This run uses the IHP SG13G2 PDK with a modified .lib file. The gates' delay, capacitance and power values were changed, so the results differ from those of the original IHP SG13G2. The other PDK files (.lef, .gds, wire RC) are unchanged.

**src/rtl/xor_parity_seq.sv**
```systemverilog
// Bit-serial parity/popcount engine: one shared 2-input XOR reduces a latched
// word one bit per clock behind a start/busy/done handshake.

module xor_gate_struct (
  input  logic a,
  input  logic b,
  output logic y
);
  assign y = a ^ b;
endmodule

module xor_parity_seq #(
  parameter int WIDTH = 8,
  parameter int CW    = $clog2(WIDTH+1)
) (
  input  logic             clk,
  input  logic             rst_n,
  input  logic             start,
  input  logic             clear,
  input  logic             odd_sel,
  input  logic [WIDTH-1:0] data_in,
  output logic             busy,
  output logic             done,
  output logic             parity_out,
  output logic [CW-1:0]    ones_count
);
  localparam int CNTW = (WIDTH > 2) ? $clog2(WIDTH) : 1;

  typedef enum logic [1:0] {IDLE, RUN, DONE} state_e;

  state_e           state_q;
  logic [WIDTH-1:0] shreg_q;
  logic             acc_q;
  logic [CNTW-1:0]  cnt_q;
  logic [CW-1:0]    ones_q;
  logic             busy_q, done_q, par_q;
  logic [CW-1:0]    cnt_out_q;
  logic             y;

  // The only XOR in the parity path: accumulator folded with the next bit.
  xor_gate_struct u_xor (
    .a (acc_q),
    .b (shreg_q[0]),
    .y (y)
  );

  always_ff @(posedge clk or negedge rst_n) begin
    if (!rst_n) begin
      state_q   <= IDLE;
      shreg_q   <= '0;
      acc_q     <= 1'b0;
      cnt_q     <= '0;
      ones_q    <= '0;
      busy_q    <= 1'b0;
      done_q    <= 1'b0;
      par_q     <= 1'b0;
      cnt_out_q <= '0;
    end else if (clear) begin
      state_q <= IDLE;
      busy_q  <= 1'b0;
      done_q  <= 1'b0;
    end else begin
      case (state_q)
        IDLE: begin
          if (start) begin
            shreg_q <= data_in;
            acc_q   <= odd_sel;
            cnt_q   <= '0;
            ones_q  <= '0;
            busy_q  <= 1'b1;
            state_q <= RUN;
          end
        end
        RUN: begin
          acc_q   <= y;
          ones_q  <= ones_q + CW'(shreg_q[0]);
          shreg_q <= shreg_q >> 1;
          if (cnt_q == CNTW'(WIDTH-1)) begin
            par_q     <= y;
            cnt_out_q <= ones_q + CW'(shreg_q[0]);
            done_q    <= 1'b1;
            state_q   <= DONE;
          end else begin
            cnt_q <= cnt_q + CNTW'(1);
          end
        end
        DONE: begin
          done_q  <= 1'b0;
          busy_q  <= 1'b0;
          state_q <= IDLE;
        end
        default: begin
          busy_q  <= 1'b0;
          done_q  <= 1'b0;
          state_q <= IDLE;
        end
      endcase
    end
  end

  assign busy       = busy_q;
  assign done       = done_q;
  assign parity_out = par_q;
  assign ones_count = cnt_out_q;

endmodule

```
**config.mk**
```make
export PLATFORM = ihp-sg13g2
export DESIGN_NAME = xor_parity_seq
export DESIGN_NICKNAME = d
export VERILOG_FILES = /design/src/rtl/xor_parity_seq.sv
export SDC_FILE = /design/constraint.sdc
export NUM_CORES = 1
export LEC_CHECK = 0
export BUFFER_PORTS_ARGS = -buffer_cell sg13g2_buf_2
export CAP_MARGIN = 20
export CORE_AREA = 22 22 85 88
export CTS_CLUSTER_DIAMETER = 60
export DETAILED_ROUTE_END_ITERATION = 10
export DIE_AREA = 0 0 107 110
export LIB_FILES = /design/modified/sg13g2_stdcell_typ_1p20V_25C.lib
export PLACE_DENSITY = 0.76
export REMOVE_ABC_BUFFERS = 1
export SLEW_MARGIN = 20
export SYNTH_ARGS = -nofsm -noshare
export SYNTH_HDL_FRONTEND = slang
export SYNTH_HIERARCHICAL = 1
export SYNTH_SLANG_ARGS = --single-unit
```
**constraint.sdc**
```tcl
create_clock -name clk -period 2.5 [get_ports clk]
set_input_delay 0.5 -clock clk [delete_from_list [all_inputs] [get_ports clk]]
set_output_delay 0.5 -clock clk [all_outputs]
set_load 0.02 [all_outputs]
```
**ihp-sg13g2_excerpts/config.mk**
```make
# Excerpt of ihp-sg13g2/config.mk
# A value set with ?= is a default, which the design's own settings replace.
export DONT_USE_CELLS += \
sg13g2_lgcp_1 \
sg13g2_sighold \
sg13g2_slgcp_1 \
sg13g2_dfrbp_2
export IO_PLACER_V ?= Metal2
export IO_PLACER_H ?= Metal3
export CORE_MARGIN ?= 17.5
export PLACE_DENSITY ?= 0.65
export MIN_ROUTING_LAYER    ?= Metal2
export MAX_ROUTING_LAYER    ?= Metal5
```
**ihp-sg13g2_excerpts/tech.lef**
```lef
# Excerpt of ihp-sg13g2/lef/sg13g2_tech.lef
LAYER Metal1
  TYPE ROUTING ;
  DIRECTION HORIZONTAL ;
  PITCH 0.42 ;
  WIDTH 0.16 ;
END Metal1
LAYER Metal2
  TYPE ROUTING ;
  DIRECTION VERTICAL ;
  PITCH 0.48 ;
  WIDTH 0.20 ;
END Metal2
LAYER Metal3
  TYPE ROUTING ;
  DIRECTION HORIZONTAL ;
  PITCH 0.42 ;
  WIDTH 0.20 ;
END Metal3
LAYER Metal4
  TYPE ROUTING ;
  DIRECTION VERTICAL ;
  PITCH 0.48 ;
  WIDTH 0.20 ;
END Metal4
LAYER Metal5
  TYPE ROUTING ;
  DIRECTION HORIZONTAL ;
  PITCH 0.42 ;
  WIDTH 0.20 ;
END Metal5
# Excerpt of ihp-sg13g2/lef/sg13g2_stdcell.lef
SITE CoreSite
  CLASS CORE ;
  SIZE 0.48 BY 3.78 ;
END CoreSite
```
**ihp-sg13g2_excerpts/setRC.tcl**
```tcl
# Excerpt of ihp-sg13g2/setRC.tcl
# Resistance in kohm and capacitance in pF, per um of wire. Final timing uses extracted values instead.
set_layer_rc -layer Metal2 -resistance 2.53519E-03 -capacitance 1.69121E-04
set_layer_rc -layer Metal3 -resistance 1.54329E-03 -capacitance 1.82832E-04
set_layer_rc -layer Metal4 -resistance 6.31424E-04 -capacitance 1.66454E-04
set_layer_rc -layer Metal5 -resistance 6.84051E-04 -capacitance 8.57431E-05
set_wire_rc -signal -resistance 2.07259E-03 -capacitance 1.73072E-04
set_wire_rc -clock -resistance 2.48603E-03 -capacitance 1.44812E-04
```
**ihp-sg13g2_excerpts/modified/cells.lib**
```liberty
/* Modified .lib (not the original IHP SG13G2 values) */
/* An excerpt, not the whole library; the values are the modified ones that the flow read. It holds,
   for a selection of cell families, the type with the most instances after synthesis of run 1. Some
   cells of the worst setup path after layout of run 1 are included. Delay tables are given for some
   arcs of that path, cut to the rows and columns near its slews and loads. Where several tables fit
   an arc's edges, the slowest sets its delay; tables that set no delay on this path are left out.
   The other tables are samples, cut to their first index points. Other cells, attributes and tables
   are omitted. */
/* /design/modified/sg13g2_stdcell_typ_1p20V_25C.lib (modified) */
library (sg13g2_stdcell_typ_1p20V_25C) {
  delay_model : table_lookup;
  capacitive_load_unit (1,pf);
  leakage_power_unit : "1pW";
  time_unit : "1ns";
  voltage_unit : "1V";
  nom_voltage : 1.2;
  power_lut_template (POWER_7x7ds1) {
    variable_1 : input_transition_time;
    variable_2 : total_output_net_capacitance;
  }
  lu_table_template (TIMING_DELAY_7x7ds1) {
    variable_1 : input_net_transition;
    variable_2 : total_output_net_capacitance;
  }
  power_lut_template (passive_POWER_7x1ds1) {
    variable_1 : input_transition_time;
  }
  cell (sg13g2_a22oi_1) {
    area : 10.8486;
    cell_leakage_power : 129.144;
    pin (Y) {
      direction : "output";
      function : "!((A1*A2)+(B1*B2))";
      timing () {
        related_pin : "A1";
        timing_sense : negative_unate;
        timing_type : combinational;
        cell_rise (TIMING_DELAY_7x7ds1) {
          index_1 ("0.0186, 0.0966");
          index_2 ("0.001, 0.0234");
          values ( \
            "0.0443417, 0.152151", \
            "0.067263, 0.179462" \
          );
        }
      }
      internal_power () {
        related_pin : "B2";
        rise_power (POWER_7x7ds1) {
          index_1 ("0.0186, 0.0966");
          index_2 ("0.001, 0.0234");
          values ( \
            "0.00281697, 0.00308297", \
            "0.0025287, 0.00283682" \
          );
        }
      }
    }
    pin (A1) {
      direction : "input";
      capacitance : 0.0036933;
    }
    pin (A2) {
      direction : "input";
      capacitance : 0.00368387;
    }
    pin (B1) {
      direction : "input";
      capacitance : 0.00361507;
    }
    pin (B2) {
      direction : "input";
      capacitance : 0.00358831;
    }
  }
  cell (sg13g2_and2_1) {
    area : 9.072;
    cell_leakage_power : 133.482;
    pin (X) {
      direction : "output";
      function : "(A*B)";
      timing () {
        related_pin : "A";
        timing_sense : positive_unate;
        timing_type : combinational;
        cell_rise (TIMING_DELAY_7x7ds1) {
          index_1 ("0.0186, 0.0966, 0.174");
          index_2 ("0.001, 0.0234");
          values ( \
            "0.0503861, 0.102662", \
            "0.0748503, 0.127866", \
            "0.0909044, 0.144548" \
          );
        }
      }
    }
    pin (A) {
      direction : "input";
      capacitance : 0.00282224;
    }
    pin (B) {
      direction : "input";
      capacitance : 0.00281509;
    }
  }
  cell (sg13g2_buf_1) {
    area : 7.2576;
    cell_leakage_power : 70.6029;
    pin (X) {
      direction : "output";
      function : "A";
      timing () {
        related_pin : "A";
        timing_sense : positive_unate;
        timing_type : combinational;
        cell_rise (TIMING_DELAY_7x7ds1) {
          index_1 ("0.174, 0.3294");
          index_2 ("0.001, 0.0234, 0.039");
          values ( \
            "0.0882198, 0.145162, 0.182192", \
            "0.112972, 0.172298, 0.209258" \
          );
        }
        cell_fall (TIMING_DELAY_7x7ds1) {
          index_1 ("0.0966, 0.174, 0.3294");
          index_2 ("0.0234, 0.039");
          values ( \
            "0.120816, 0.150522", \
            "0.138944, 0.168744", \
            "0.165401, 0.195119" \
          );
        }
      }
    }
    pin (A) {
      direction : "input";
      capacitance : 0.00307821;
    }
  }
  cell (sg13g2_dfrbpq_1) {
    area : 48.9888;
    cell_leakage_power : 336.941;
    pin (Q) {
      direction : "output";
      function : "IQ";
      timing () {
        related_pin : "CLK";
        timing_sense : non_unate;
        timing_type : rising_edge;
        cell_fall (TIMING_DELAY_7x7ds1) {
          index_1 ("0.0186, 0.0966");
          index_2 ("0.001, 0.0234, 0.039");
          values ( \
            "0.145028, 0.196571, 0.229107", \
            "0.18038, 0.232042, 0.264707" \
          );
        }
      }
    }
    pin (CLK) {
      direction : "input";
      capacitance : 0.00304665;
      internal_power () {
        rise_power (passive_POWER_7x1ds1) {
          index_1 ("0.0186, 0.0966");
          values ( \
            "0.0133666, 0.0128992" \
          );
        }
      }
    }
    pin (D) {
      direction : "input";
      capacitance : 0.00156158;
    }
    pin (RESET_B) {
      direction : "input";
      capacitance : 0.00559533;
    }
    ff (IQ,IQN) {
      clear : "RESET_B'";
      clocked_on : "CLK";
      next_state : "D";
    }
  }
  cell (sg13g2_inv_1) {
    area : 5.4432;
    cell_leakage_power : 60.4831;
    pin (Y) {
      direction : "output";
      function : "!(A)";
      timing () {
        related_pin : "A";
        timing_sense : negative_unate;
        timing_type : combinational;
        cell_rise (TIMING_DELAY_7x7ds1) {
          index_1 ("0.0186, 0.0966, 0.174");
          index_2 ("0.001, 0.0234, 0.039");
          values ( \
            "0.0197421, 0.081501, 0.123012", \
            "0.0382401, 0.122284, 0.165448", \
            "0.0474809, 0.154589, 0.202788" \
          );
        }
      }
    }
    pin (A) {
      direction : "input";
      capacitance : 0.00372769;
    }
  }
  cell (sg13g2_mux2_1) {
    area : 18.144;
    cell_leakage_power : 204.461;
    pin (X) {
      direction : "output";
      function : "(!S*A0)+(S*A1)";
      timing () {
        related_pin : "S";
        timing_sense : negative_unate;
        timing_type : combinational;
        when : "(A0 * !A1)";
        cell_fall (TIMING_DELAY_7x7ds1) {
          index_1 ("0.0966, 0.174");
          index_2 ("0.001, 0.0234, 0.039");
          values ( \
            "0.20467, 0.283216, 0.326353", \
            "0.229987, 0.308392, 0.351706" \
          );
        }
      }
      internal_power () {
        related_pin : "S";
        rise_power (POWER_7x7ds1) {
          index_1 ("0.0186, 0.0966, 0.174");
          index_2 ("0.001, 0.0234");
          values ( \
            "0.0155213, 0.0161721", \
            "0.0153651, 0.0159829", \
            "0.0153117, 0.0158085" \
          );
        }
      }
    }
    pin (A0) {
      direction : "input";
      capacitance : 0.00383716;
    }
    pin (A1) {
      direction : "input";
      capacitance : 0.00398076;
    }
    pin (S) {
      direction : "input";
      capacitance : 0.00696943;
    }
  }
  cell (sg13g2_nand2_1) {
    area : 7.2576;
    cell_leakage_power : 60.1217;
    pin (Y) {
      direction : "output";
      function : "!(A*B)";
      timing () {
        related_pin : "A";
        timing_sense : negative_unate;
        timing_type : combinational;
        cell_rise (TIMING_DELAY_7x7ds1) {
          index_1 ("0.0186, 0.0966, 0.174");
          index_2 ("0.001, 0.0234, 0.039");
          values ( \
            "0.0258985, 0.0990207, 0.148309", \
            "0.0498244, 0.147645, 0.198692", \
            "0.0617644, 0.186171, 0.243315" \
          );
        }
      }
    }
    pin (A) {
      direction : "input";
      capacitance : 0.00294365;
    }
    pin (B) {
      direction : "input";
      capacitance : 0.00303768;
    }
  }
  cell (sg13g2_nor2_1) {
    area : 7.2576;
    cell_leakage_power : 48.0956;
    pin (Y) {
      direction : "output";
      function : "!(A+B)";
      timing () {
        related_pin : "A";
        timing_sense : negative_unate;
        timing_type : combinational;
        cell_rise (TIMING_DELAY_7x7ds1) {
          index_1 ("0.0186, 0.0966");
          index_2 ("0.001, 0.0234");
          values ( \
            "0.0318804, 0.131417", \
            "0.0498641, 0.15507" \
          );
        }
      }
    }
    pin (A) {
      direction : "input";
      capacitance : 0.0031319;
    }
    pin (B) {
      direction : "input";
      capacitance : 0.00300663;
    }
  }
  cell (sg13g2_o21ai_1) {
    area : 9.072;
    cell_leakage_power : 64.5864;
    pin (Y) {
      direction : "output";
      function : "!((A1+A2)*B1)";
      timing () {
        related_pin : "A1";
        timing_sense : negative_unate;
        timing_type : combinational;
        cell_rise (TIMING_DELAY_7x7ds1) {
          index_1 ("0.0186, 0.0966");
          index_2 ("0.0234, 0.039");
          values ( \
            "0.163248, 0.241618", \
            "0.186903, 0.265481" \
          );
        }
      }
    }
    pin (A1) {
      direction : "input";
      capacitance : 0.00367499;
    }
    pin (A2) {
      direction : "input";
      capacitance : 0.00364125;
    }
    pin (B1) {
      direction : "input";
      capacitance : 0.0034985;
    }
  }
  cell (sg13g2_or2_1) {
    area : 9.072;
    cell_leakage_power : 90.767;
    pin (X) {
      direction : "output";
      function : "(A+B)";
      timing () {
        related_pin : "A";
        timing_sense : positive_unate;
        timing_type : combinational;
        cell_rise (TIMING_DELAY_7x7ds1) {
          index_1 ("0.0186, 0.0966");
          index_2 ("0.001, 0.0234, 0.039");
          values ( \
            "0.0501664, 0.108883, 0.147539", \
            "0.0832421, 0.142425, 0.181127" \
          );
        }
      }
    }
    pin (A) {
      direction : "input";
      capacitance : 0.00318469;
    }
    pin (B) {
      direction : "input";
      capacitance : 0.00296328;
    }
  }
  cell (sg13g2_xor2_1) {
    area : 14.5152;
    cell_leakage_power : 140.461;
    pin (X) {
      direction : "output";
      function : "(A^B)";
      timing () {
        related_pin : "A";
        timing_sense : non_unate;
        timing_type : combinational;
        cell_rise (TIMING_DELAY_7x7ds1) {
          index_1 ("0.0186, 0.0966");
          index_2 ("0.001, 0.0234");
          values ( \
            "0.0458064, 0.14872", \
            "0.0681249, 0.174538" \
          );
        }
      }
    }
    pin (A) {
      direction : "input";
      capacitance : 0.00815828;
    }
    pin (B) {
      direction : "input";
      capacitance : 0.00729257;
    }
  }
}
```
The following results are with the modified .lib, not the original.
# Use of the excerpt's cells after synthesis of run 1
# cell count area_um2
set synth_cell_usage {}
lappend synth_cell_usage {dfrbpq_1 25 1224.7}
lappend synth_cell_usage {a22oi_1 11 119.3}
lappend synth_cell_usage {mux2_1 10 181.4}
lappend synth_cell_usage {o21ai_1 9 81.6}
lappend synth_cell_usage {inv_1 7 38.1}
lappend synth_cell_usage {nor2_1 6 43.5}
lappend synth_cell_usage {xor2_1 5 72.6}
lappend synth_cell_usage {nand2_1 5 36.3}
lappend synth_cell_usage {and2_1 3 27.2}
lappend synth_cell_usage {buf_1 3 21.8}
lappend synth_cell_usage {or2_1 1 9.1}
lappend synth_cell_usage {{types not in the excerpt (10)} 27 268.5}
lappend synth_cell_usage {{all cells} 112 2124.2}

# Cell delays on the worst setup path of the routed design of run 1
# Loads are pin plus wire capacitance. Wire resistance can move a delay away from a plain table lookup.
dict set report layout_path_start {
  path_kind {register -> register}
  launch_clock_arrival_ns 0.1804
}
# cell pins edge_in_out input_wire_delay_ns input_transition_ns fanout load_cap_pF arc_delay_ns t_out_ns
set layout_arcs {}
lappend layout_arcs {dfrbpq_1 {CLK -> Q} {rise -> fall} 0.0000 0.0664 7 0.0371 0.2469 0.4272}
lappend layout_arcs {buf_1 {A -> X} {fall -> fall} 0.0003 0.1118 8 0.0339 0.1440 0.5715}
lappend layout_arcs {o21ai_1 {A1 -> Y} {fall -> rise} 0.0005 0.0942 7 0.0334 0.2363 0.8083}
lappend layout_arcs {buf_1 {A -> X} {rise -> rise} 0.0003 0.2561 4 0.0353 0.1876 0.9961}
lappend layout_arcs {mux2_1 {S -> X} {rise -> fall} 0.0003 0.1278 1 0.0056 0.2310 1.2274}
dict set report layout_capture {
  arrival_ns 1.2275
  t_required_ns 2.5685
  path_slack_ns 1.3411
}

The following results are with the modified .lib, not the original.
==> flow_summary.json, run 1 <==
{
  "outcome": "complete, no violations",
  "postCtsHoldBufs": 0,
  "crit_start": "state_q[0]",
  "finalPower_mw": 1.07,
  "drtPass1Iterations": 4,
  "drv_cap": 0,
  "grt_pass1_vias": 892,
  "switching_share": 0.179,
  "ys.flop_type": "dfrbpq_1",
  "drt_iter0_drc": 35,
  "internal_power_mw": 0.877,
  "synth_commonest_cells": "dfrbpq_1, a22oi_1, a21oi_1, mux2_1, o21ai_1",
  "vias": 907,
  "place.gp.congestion": 0.479,
  "ys_ff_latch": 25,
  "synth.top_cell.area_share": 0.577,
  "crit_required_ns": 2.57,
  "crit_fanout": 8,
  "yosysMostFrequentCell": "dfrbpq_1",
  "antenna_found_initial": 0,
  "synth_top_area_cell": "dfrbpq_1",
  "rr_startpoint": "state_q[0]",
  "rows": 17,
  "crit_type": "reg2reg",
  "synth_area_um2": 2120,
  "syn2layout_area_growth_pct": 12.6,
  "syn_inst": 112,
  "core_area_um2": 4040,
  "cts_tree": "done",
  "fin_skew_ns": 0.00539,
  "rsz0062_at_grt": "no",
  "numCtsBuffers": 5,
  "port-buffer-count": 19,
  "final_nets": 155,
  "finalCritPeriodShare": 0.464,
  "htree_num_levels": 2,
  "taps": 0,
  "die_w_um": 107,
  "ioPinCount": 20,
  "avgSynthCellArea_um2": 19.0,
  "finalHoldViolations": 0,
  "drc": 0,
  "slew_violations": 0,
  "setup_slack_ns": 1.34,
  "startpoint_type": "register",
  "pwr-share-comb": 0.122,
  "place_ws_ns": 1.17,
  "hp-start": "busy",
  "cts_root_buf": "buf_2",
  "post_dp_cell_area_um2": 2330,
  "ys_seq_area_frac": 0.577,
  "antenna_left": 0,
  "power_frac_clock": 0.141,
  "hold_class": "reg2reg",
  "cts.clk_slew.worst_paths_ns": 0.07,
  "routedWlPerCell_um": 25.0,
  "yosys.area_share.simple": 0.126,
  "min_period_ns": 1.16,
  "net-switching-power_mw": 0.191,
  "synth_area_leaders": "dfrbpq_1, mux2_1, a22oi_1",
  "overflow": 0,
  "clockBufferDepth": 2,
  "hpwl_mm": 2.70,
  "ys_types": 21,
  "crit_path_end_kind": "register",
  "vdd_drop_max_mv": 2.60,
  "utilization": 0.592,
  "slew_headroom": 0.898,
  "antenna_cells": 0,
  "synth_mux_area_frac": 0.0854,
  "grt.total_usage": 0.0457,
  "via_per_inst": 6.34,
  "synth_comb_area_leader": "compound AO/OA/AOI/OAI gates",
  "finalInstanceArea_um2": 2390,
  "die_area_um2": 11800,
  "start_util": 0.526,
  "dieHeight_um": 110,
  "grt_max_degree": 9,
  "synth-xor-area-share": 0.0342,
  "setup_violations": 0,
  "worst_pin_slew_ns": 0.256,
  "drv_fanout": 0,
  "arrival_ns": 1.23,
  "power_leakage_nw": 63.7,
  "setup_tns_ns": 0,
  "p_seq_frac": 0.737,
  "power_density_nw_per_um2": 447,
  "wirelength_mm": 3.58,
  "fillers": 225,
  "layout-drive-gt1-share": 0.189,
  "grt_pass1_wl_mm": 5.68,
  "clock_sinks": 25,
  "synth_compound_area_frac": 0.150,
  "ys_warn_count": 4,
  "postCtsSetupRepairBufs": 0,
  "cts_resized": 0,
  "clk_latency_ns": 0.18,
  "fmax_mhz": 863
}
## cell families after synthesis
| family | Yosys count |
|---|---|
| compound gates | 32 |
| xor+xnor | 5 |
| buf+inv | 10 |
| flops | 25 |
| mux | 10 |
| simple gates | 30 |
## per-stage QoR
stage	instances	hold WS, ns
after floorplan	109	0.262
after global placement	135	0.260
after detailed placement	135	0.255
after CTS	143	0.278
after global routing	143	0.290
final	143	0.273
## cells in the final DEF (no fill, tap or decap)
master / Yosys / layout
buf_1: 3 / 10
nand4_1: 2 / 2
a22oi_1: 11 / 11
a21oi_1: 10 / 10
nor2_1: 6 / 6
nor2_2: 2 / 2
a221oi_1: 1 / 1
or2_1: 1 / 1
nor3_1: 4 / 4
nand2b_2: 1 / 1
xor2_1: 5 / 5
dfrbpq_1: 25 / 25
inv_1: 7 / 7
nand2_1: 5 / 5
nor4_1: 1 / 1
nand3_1: 4 / 4
o21ai_1: 9 / 9
and2_1: 3 / 3
nor2b_1: 1 / 1
buf_2: 0 / 24
mux2_1: 10 / 10
a21o_1: 1 / 1
## flip-flops by register name (all words and copies together) (netlist names)
register and flops:
cnt_q 3, parity_out 1, shreg_q 8, done 1, ones_q 4, state_q 2, busy 1, ones_count 4
acc_q 1
## worst paths after layout
| kind | endpoint | slack, ns | cells past startpoint |
|---|---|---|---|
| setup / recovery | shreg_q[5] | 1.34 | 4 |
| max in group asynchronous | shreg_q[2] | 1.53 | 3 |
| setup reg to reg | shreg_q[5] | 1.34 | 4 |
| min in group asynchronous | cnt_q[1] | 0.51 | 1 |
| hold / removal | busy | 0.27 | 2 |
| hold reg to reg | busy | 0.27 | 2 |
## routing by layer
metal   track usage  vias up  wire length (µm)
Metal2        0.123      403              2020
Metal4            0        0                91
Metal5            0        -                 0
Metal3       0.0662       21              1470
Metal1            -      483                 -
## critical path, stage by stage, from the launching register on
cell      delay (ns)
dfrbpq_1        0.25
buf_1           0.14
o21ai_1         0.24
buf_1           0.19
mux2_1          0.23
## power by group through the flow
stage	registers [mW]	clock network (mW)	logic (mW)
finish	0.788	0.151	0.130
global route	0.792	0.170	0.142
CTS	0.787	0.155	0.131
detailed placement	0.799	0	0.129
global placement	0.796	0	0.125
floorplan	0.791	0	0.0943
## final cells by class
class | count | area, µm² | area share
flip-flops and latches | 25 | 1220 | 0.512
multi-input cells | 77 | 840 | 0.351
inverters | 7 | 38.1 | 0.0159
repair buffers | 26 | 223 | 0.0933
clock buffers | 8 | 67.1 | 0.0281
(Power assumes the default switching activity.)
==> run 2: changes to the inputs <==
--- a/config.mk
+++ b/config.mk
@@ -5,6 +5,7 @@
 export SDC_FILE = /design/constraint.sdc
 export NUM_CORES = 1
 export LEC_CHECK = 0
+export ABC_AREA = 1
 export BUFFER_PORTS_ARGS = -buffer_cell sg13g2_buf_2
 export CAP_MARGIN = 20
 export CORE_AREA = 22 22 85 88
@@ -12,7 +13,7 @@
 export DETAILED_ROUTE_END_ITERATION = 10
 export DIE_AREA = 0 0 107 110
 export LIB_FILES = /design/modified/sg13g2_stdcell_typ_1p20V_25C.lib
-export PLACE_DENSITY = 0.76
+export PLACE_DENSITY = 0.75
 export REMOVE_ABC_BUFFERS = 1
 export SLEW_MARGIN = 20
 export SYNTH_ARGS = -nofsm -noshare
==> constraint.sdc (replaced) <==
create_clock -name clk -period 1.1 [get_ports clk]
set_input_delay 0.22 -clock clk [delete_from_list [all_inputs] [get_ports clk]]
set_output_delay 0.22 -clock clk [all_outputs]
set_load 0.02 [all_outputs]
The following results are with the modified .lib, not the original.
==> run 2 against run 1 <==
Via count decreased by 1.5%. Non-clock buffer count increased by 1. First-iteration DRC count increased by 11%. Critical path type unchanged. Sequential power increased by 120%. Count of clock-buffer cells in the layout unchanged. Clock power increased by 130%.
==> flow_summary.json, run 2 <==
{
  "slew_headroom": 0.896,
  "r2r_setup_slack_ns": 0.18,
  "ys_ff_latch": 25,
  "cts.clk_slew.worst_paths_ns": 0.07,
  "clk_latency_ns": 0.18,
  "numCtsBuffers": 5,
  "largest_reg_flops": 8,
  "grt_pass1_wl_mm": 5.82,
  "syn_inst": 130,
  "slew_violations": 0,
  "grt.total_usage": 0.0469,
  "final_cell_mix": "dfrbpq_1, buf_2, nand2_1",
  "hp-start": "data_in[7]",
  "fmax_mhz": 1090,
  "crit_type": "reg2reg",
  "ys_seq_area_frac": 0.584,
  "routedWlPerCell_um": 22.1,
  "synth_area_leaders": "dfrbpq_1, nand2_1, o21ai_1",
  "regMostFlops": "shreg_q",
  "cpMaxStageDelayCell": "dfrbpq_1",
  "vias": 893,
  "crit_buf_inv": 0,
  "drv_fanout": 0,
  "rr_startpoint": "shreg_q[0]",
  "r2r_end": "ones_count[3]",
  "overflow": 0,
  "avgSynthCellArea_um2": 16.1,
  "crit_required_ns": 1.17,
  "path_cells": "nand2_1, nor3_1, nor2b_1, nor2_1, o21ai_1",
  "port-buffer-count": 19,
  "postCtsHoldBufs": 0,
  "worst_path_largest_cell_delay_ns": 0.24,
  "power_density_nw_per_um2": 1010,
  "vdd_drop_max_mv": 10.1,
  "arrival_ns": 0.99,
  "core_area_um2": 4040,
  "crit_fanout": 5,
  "drtPass1Iterations": 4,
  "wirelength_mm": 3.58,
  "drt_iter0_drc": 39,
  "cp_top_family": "simple AND/OR/NAND/NOR gates",
  "htree_num_levels": 2,
  "ys_warn_count": 4,
  "die_w_um": 107,
  "antenna_found_initial": 0,
  "die_area_um2": 11800,
  "hold_depth": 3,
  "clockBufferDepth": 2,
  "ys_types": 21,
  "whs_ns": 0.180,
  "dieHeight_um": 110,
  "min_to": "shreg_q[7]",
  "ys.flop_type": "dfrbpq_1",
  "setup_tns_ns": 0,
  "grt_max_degree": 9,
  "layout_commonest_cell": "dfrbpq_1",
  "grt_pass1_vias": 957,
  "fin_skew_ns": 0.00735,
  "utilization": 0.586,
  "setup_slack_ns": 0.180,
  "cts_resized": 0,
  "ioPinCount": 20,
  "r2r_cells": 5,
  "switching_share": 0.173,
  "layout-drive-gt1-share": 0.198,
  "power_frac_clock": 0.146,
  "postCtsSetupRepairBufs": 0,
  "antenna_left": 0,
  "via_per_inst": 5.51,
  "synth_commonest_cells": "dfrbpq_1, nand2_1, o21ai_1",
  "rows": 17,
  "synth_top_area_cell": "dfrbpq_1",
  "finalCritPeriodShare": 0.836,
  "start_util": 0.519,
  "rsz0062_at_grt": "no",
  "setup_violations": 0,
  "worst_pin_slew_ns": 0.260,
  "p_seq_frac": 0.730,
  "synth_area_um2": 2100,
  "hold_class": "in2reg",
  "fillers": 225,
  "cts_tree": "done",
  "power_leakage_nw": 63.5,
  "syn2layout_area_growth_pct": 13.0,
  "drc": 0,
  "drv_cap": 0,
  "pwr-share-comb": 0.124,
  "finalHoldViolations": 0,
  "hpwl_mm": 2.82,
  "taps": 0,
  "antenna_cells": 0,
  "outcome": "complete, no violations",
  "cts_root_buf": "buf_2",
  "final_nets": 174,
  "internal_power_mw": 1.98,
  "clock_sinks": 25,
  "min_period_ns": 0.920,
  "place_ws_ns": 0.135,
  "synth.top_cell.area_share": 0.584,
  "startpoint_type": "register",
  "yosysMostFrequentCell": "dfrbpq_1",
  "net-switching-power_mw": 0.414,
  "crit_path_end_kind": "register",
  "place.gp.congestion": 0.475
}
run 2: cell types whose count changed in the layout (fill, tap and decap cells not counted), sizes merged, moves of 7 or more:
cell   previous run  this run
nor2b             1         8
inv               7        17
nor2              8        15
nand2             5        24
a22oi            11         1
mux2             10         0
run 2: how the worst max path moves through the flow:
stage               start             to  cells after the start
6_report       shreg_q[0]  ones_count[3]                      5
5_1_grt          cnt_q[0]  ones_count[0]                      7
4_1_cts        shreg_q[0]      ones_q[3]                      5
3_5_place_dp        clear  ones_count[0]                      9
3_3_place_gp        clear  ones_count[1]                      9
2_1_floorplan       start       cnt_q[2]                      3
run 2: power by group through the flow:
stage                     clock network [mW]  registers (mW)  logic [mW]
after detailed placement                   0            1.77       0.295
after CTS                              0.362            1.74       0.300
after global routing                   0.391            1.75       0.332
final                                  0.349            1.74       0.296
after global placement                     0            1.77       0.289
after floorplan                            0            1.77       0.201
run 2: cells by family after synthesis:
| logic type | count (synthesis) | synth area share |
|---|---|---|
| simple gates | 55 | 0.217 |
| buf+inv | 20 | 0.0589 |
| compound gates | 28 | 0.126 |
| flops | 25 | 0.584 |
| xor+xnor | 2 | 0.0139 |
run 2: through the flow:
| stage | instances | power [mW] | area (µm²) |
|---|---|---|---|
| global placement | 154 | 2.06 | 2300 |
| floorplan | 127 | 1.97 | 2070 |
| detailed placement | 154 | 2.07 | 2300 |
| global route | 162 | 2.47 | 2370 |
| finish | 162 | 2.39 | 2370 |
| CTS | 162 | 2.41 | 2370 |
run 2: metal layers:
layer,routed length [µm],share of wire,global-route usage,vias to the layer above
Metal1,-,-,-,498
Metal4,96,0.027,0.00204,0
Metal5,0,0,0,-
Metal3,1280,0.36,0.0634,12
Metal2,2210,0.62,0.130,383
run 2: worst register-to-register path, stage delays in order, from the launching register on:
cell,delay (ns)
dfrbpq_1,0.24
nand2_1,0.21
nor3_1,0.16
nor2b_1,0.05
nor2_1,0.09
o21ai_1,0.05
run 2: cell type report:
class | count | area, µm² | area share
Clock buffer | 8 | 67.1 | 0.0284
Inverter | 17 | 98.0 | 0.0414
Multi-Input combinational cell | 85 | 748 | 0.316
Sequential cell | 25 | 1220 | 0.517
Timing Repair Buffer | 27 | 230 | 0.0973
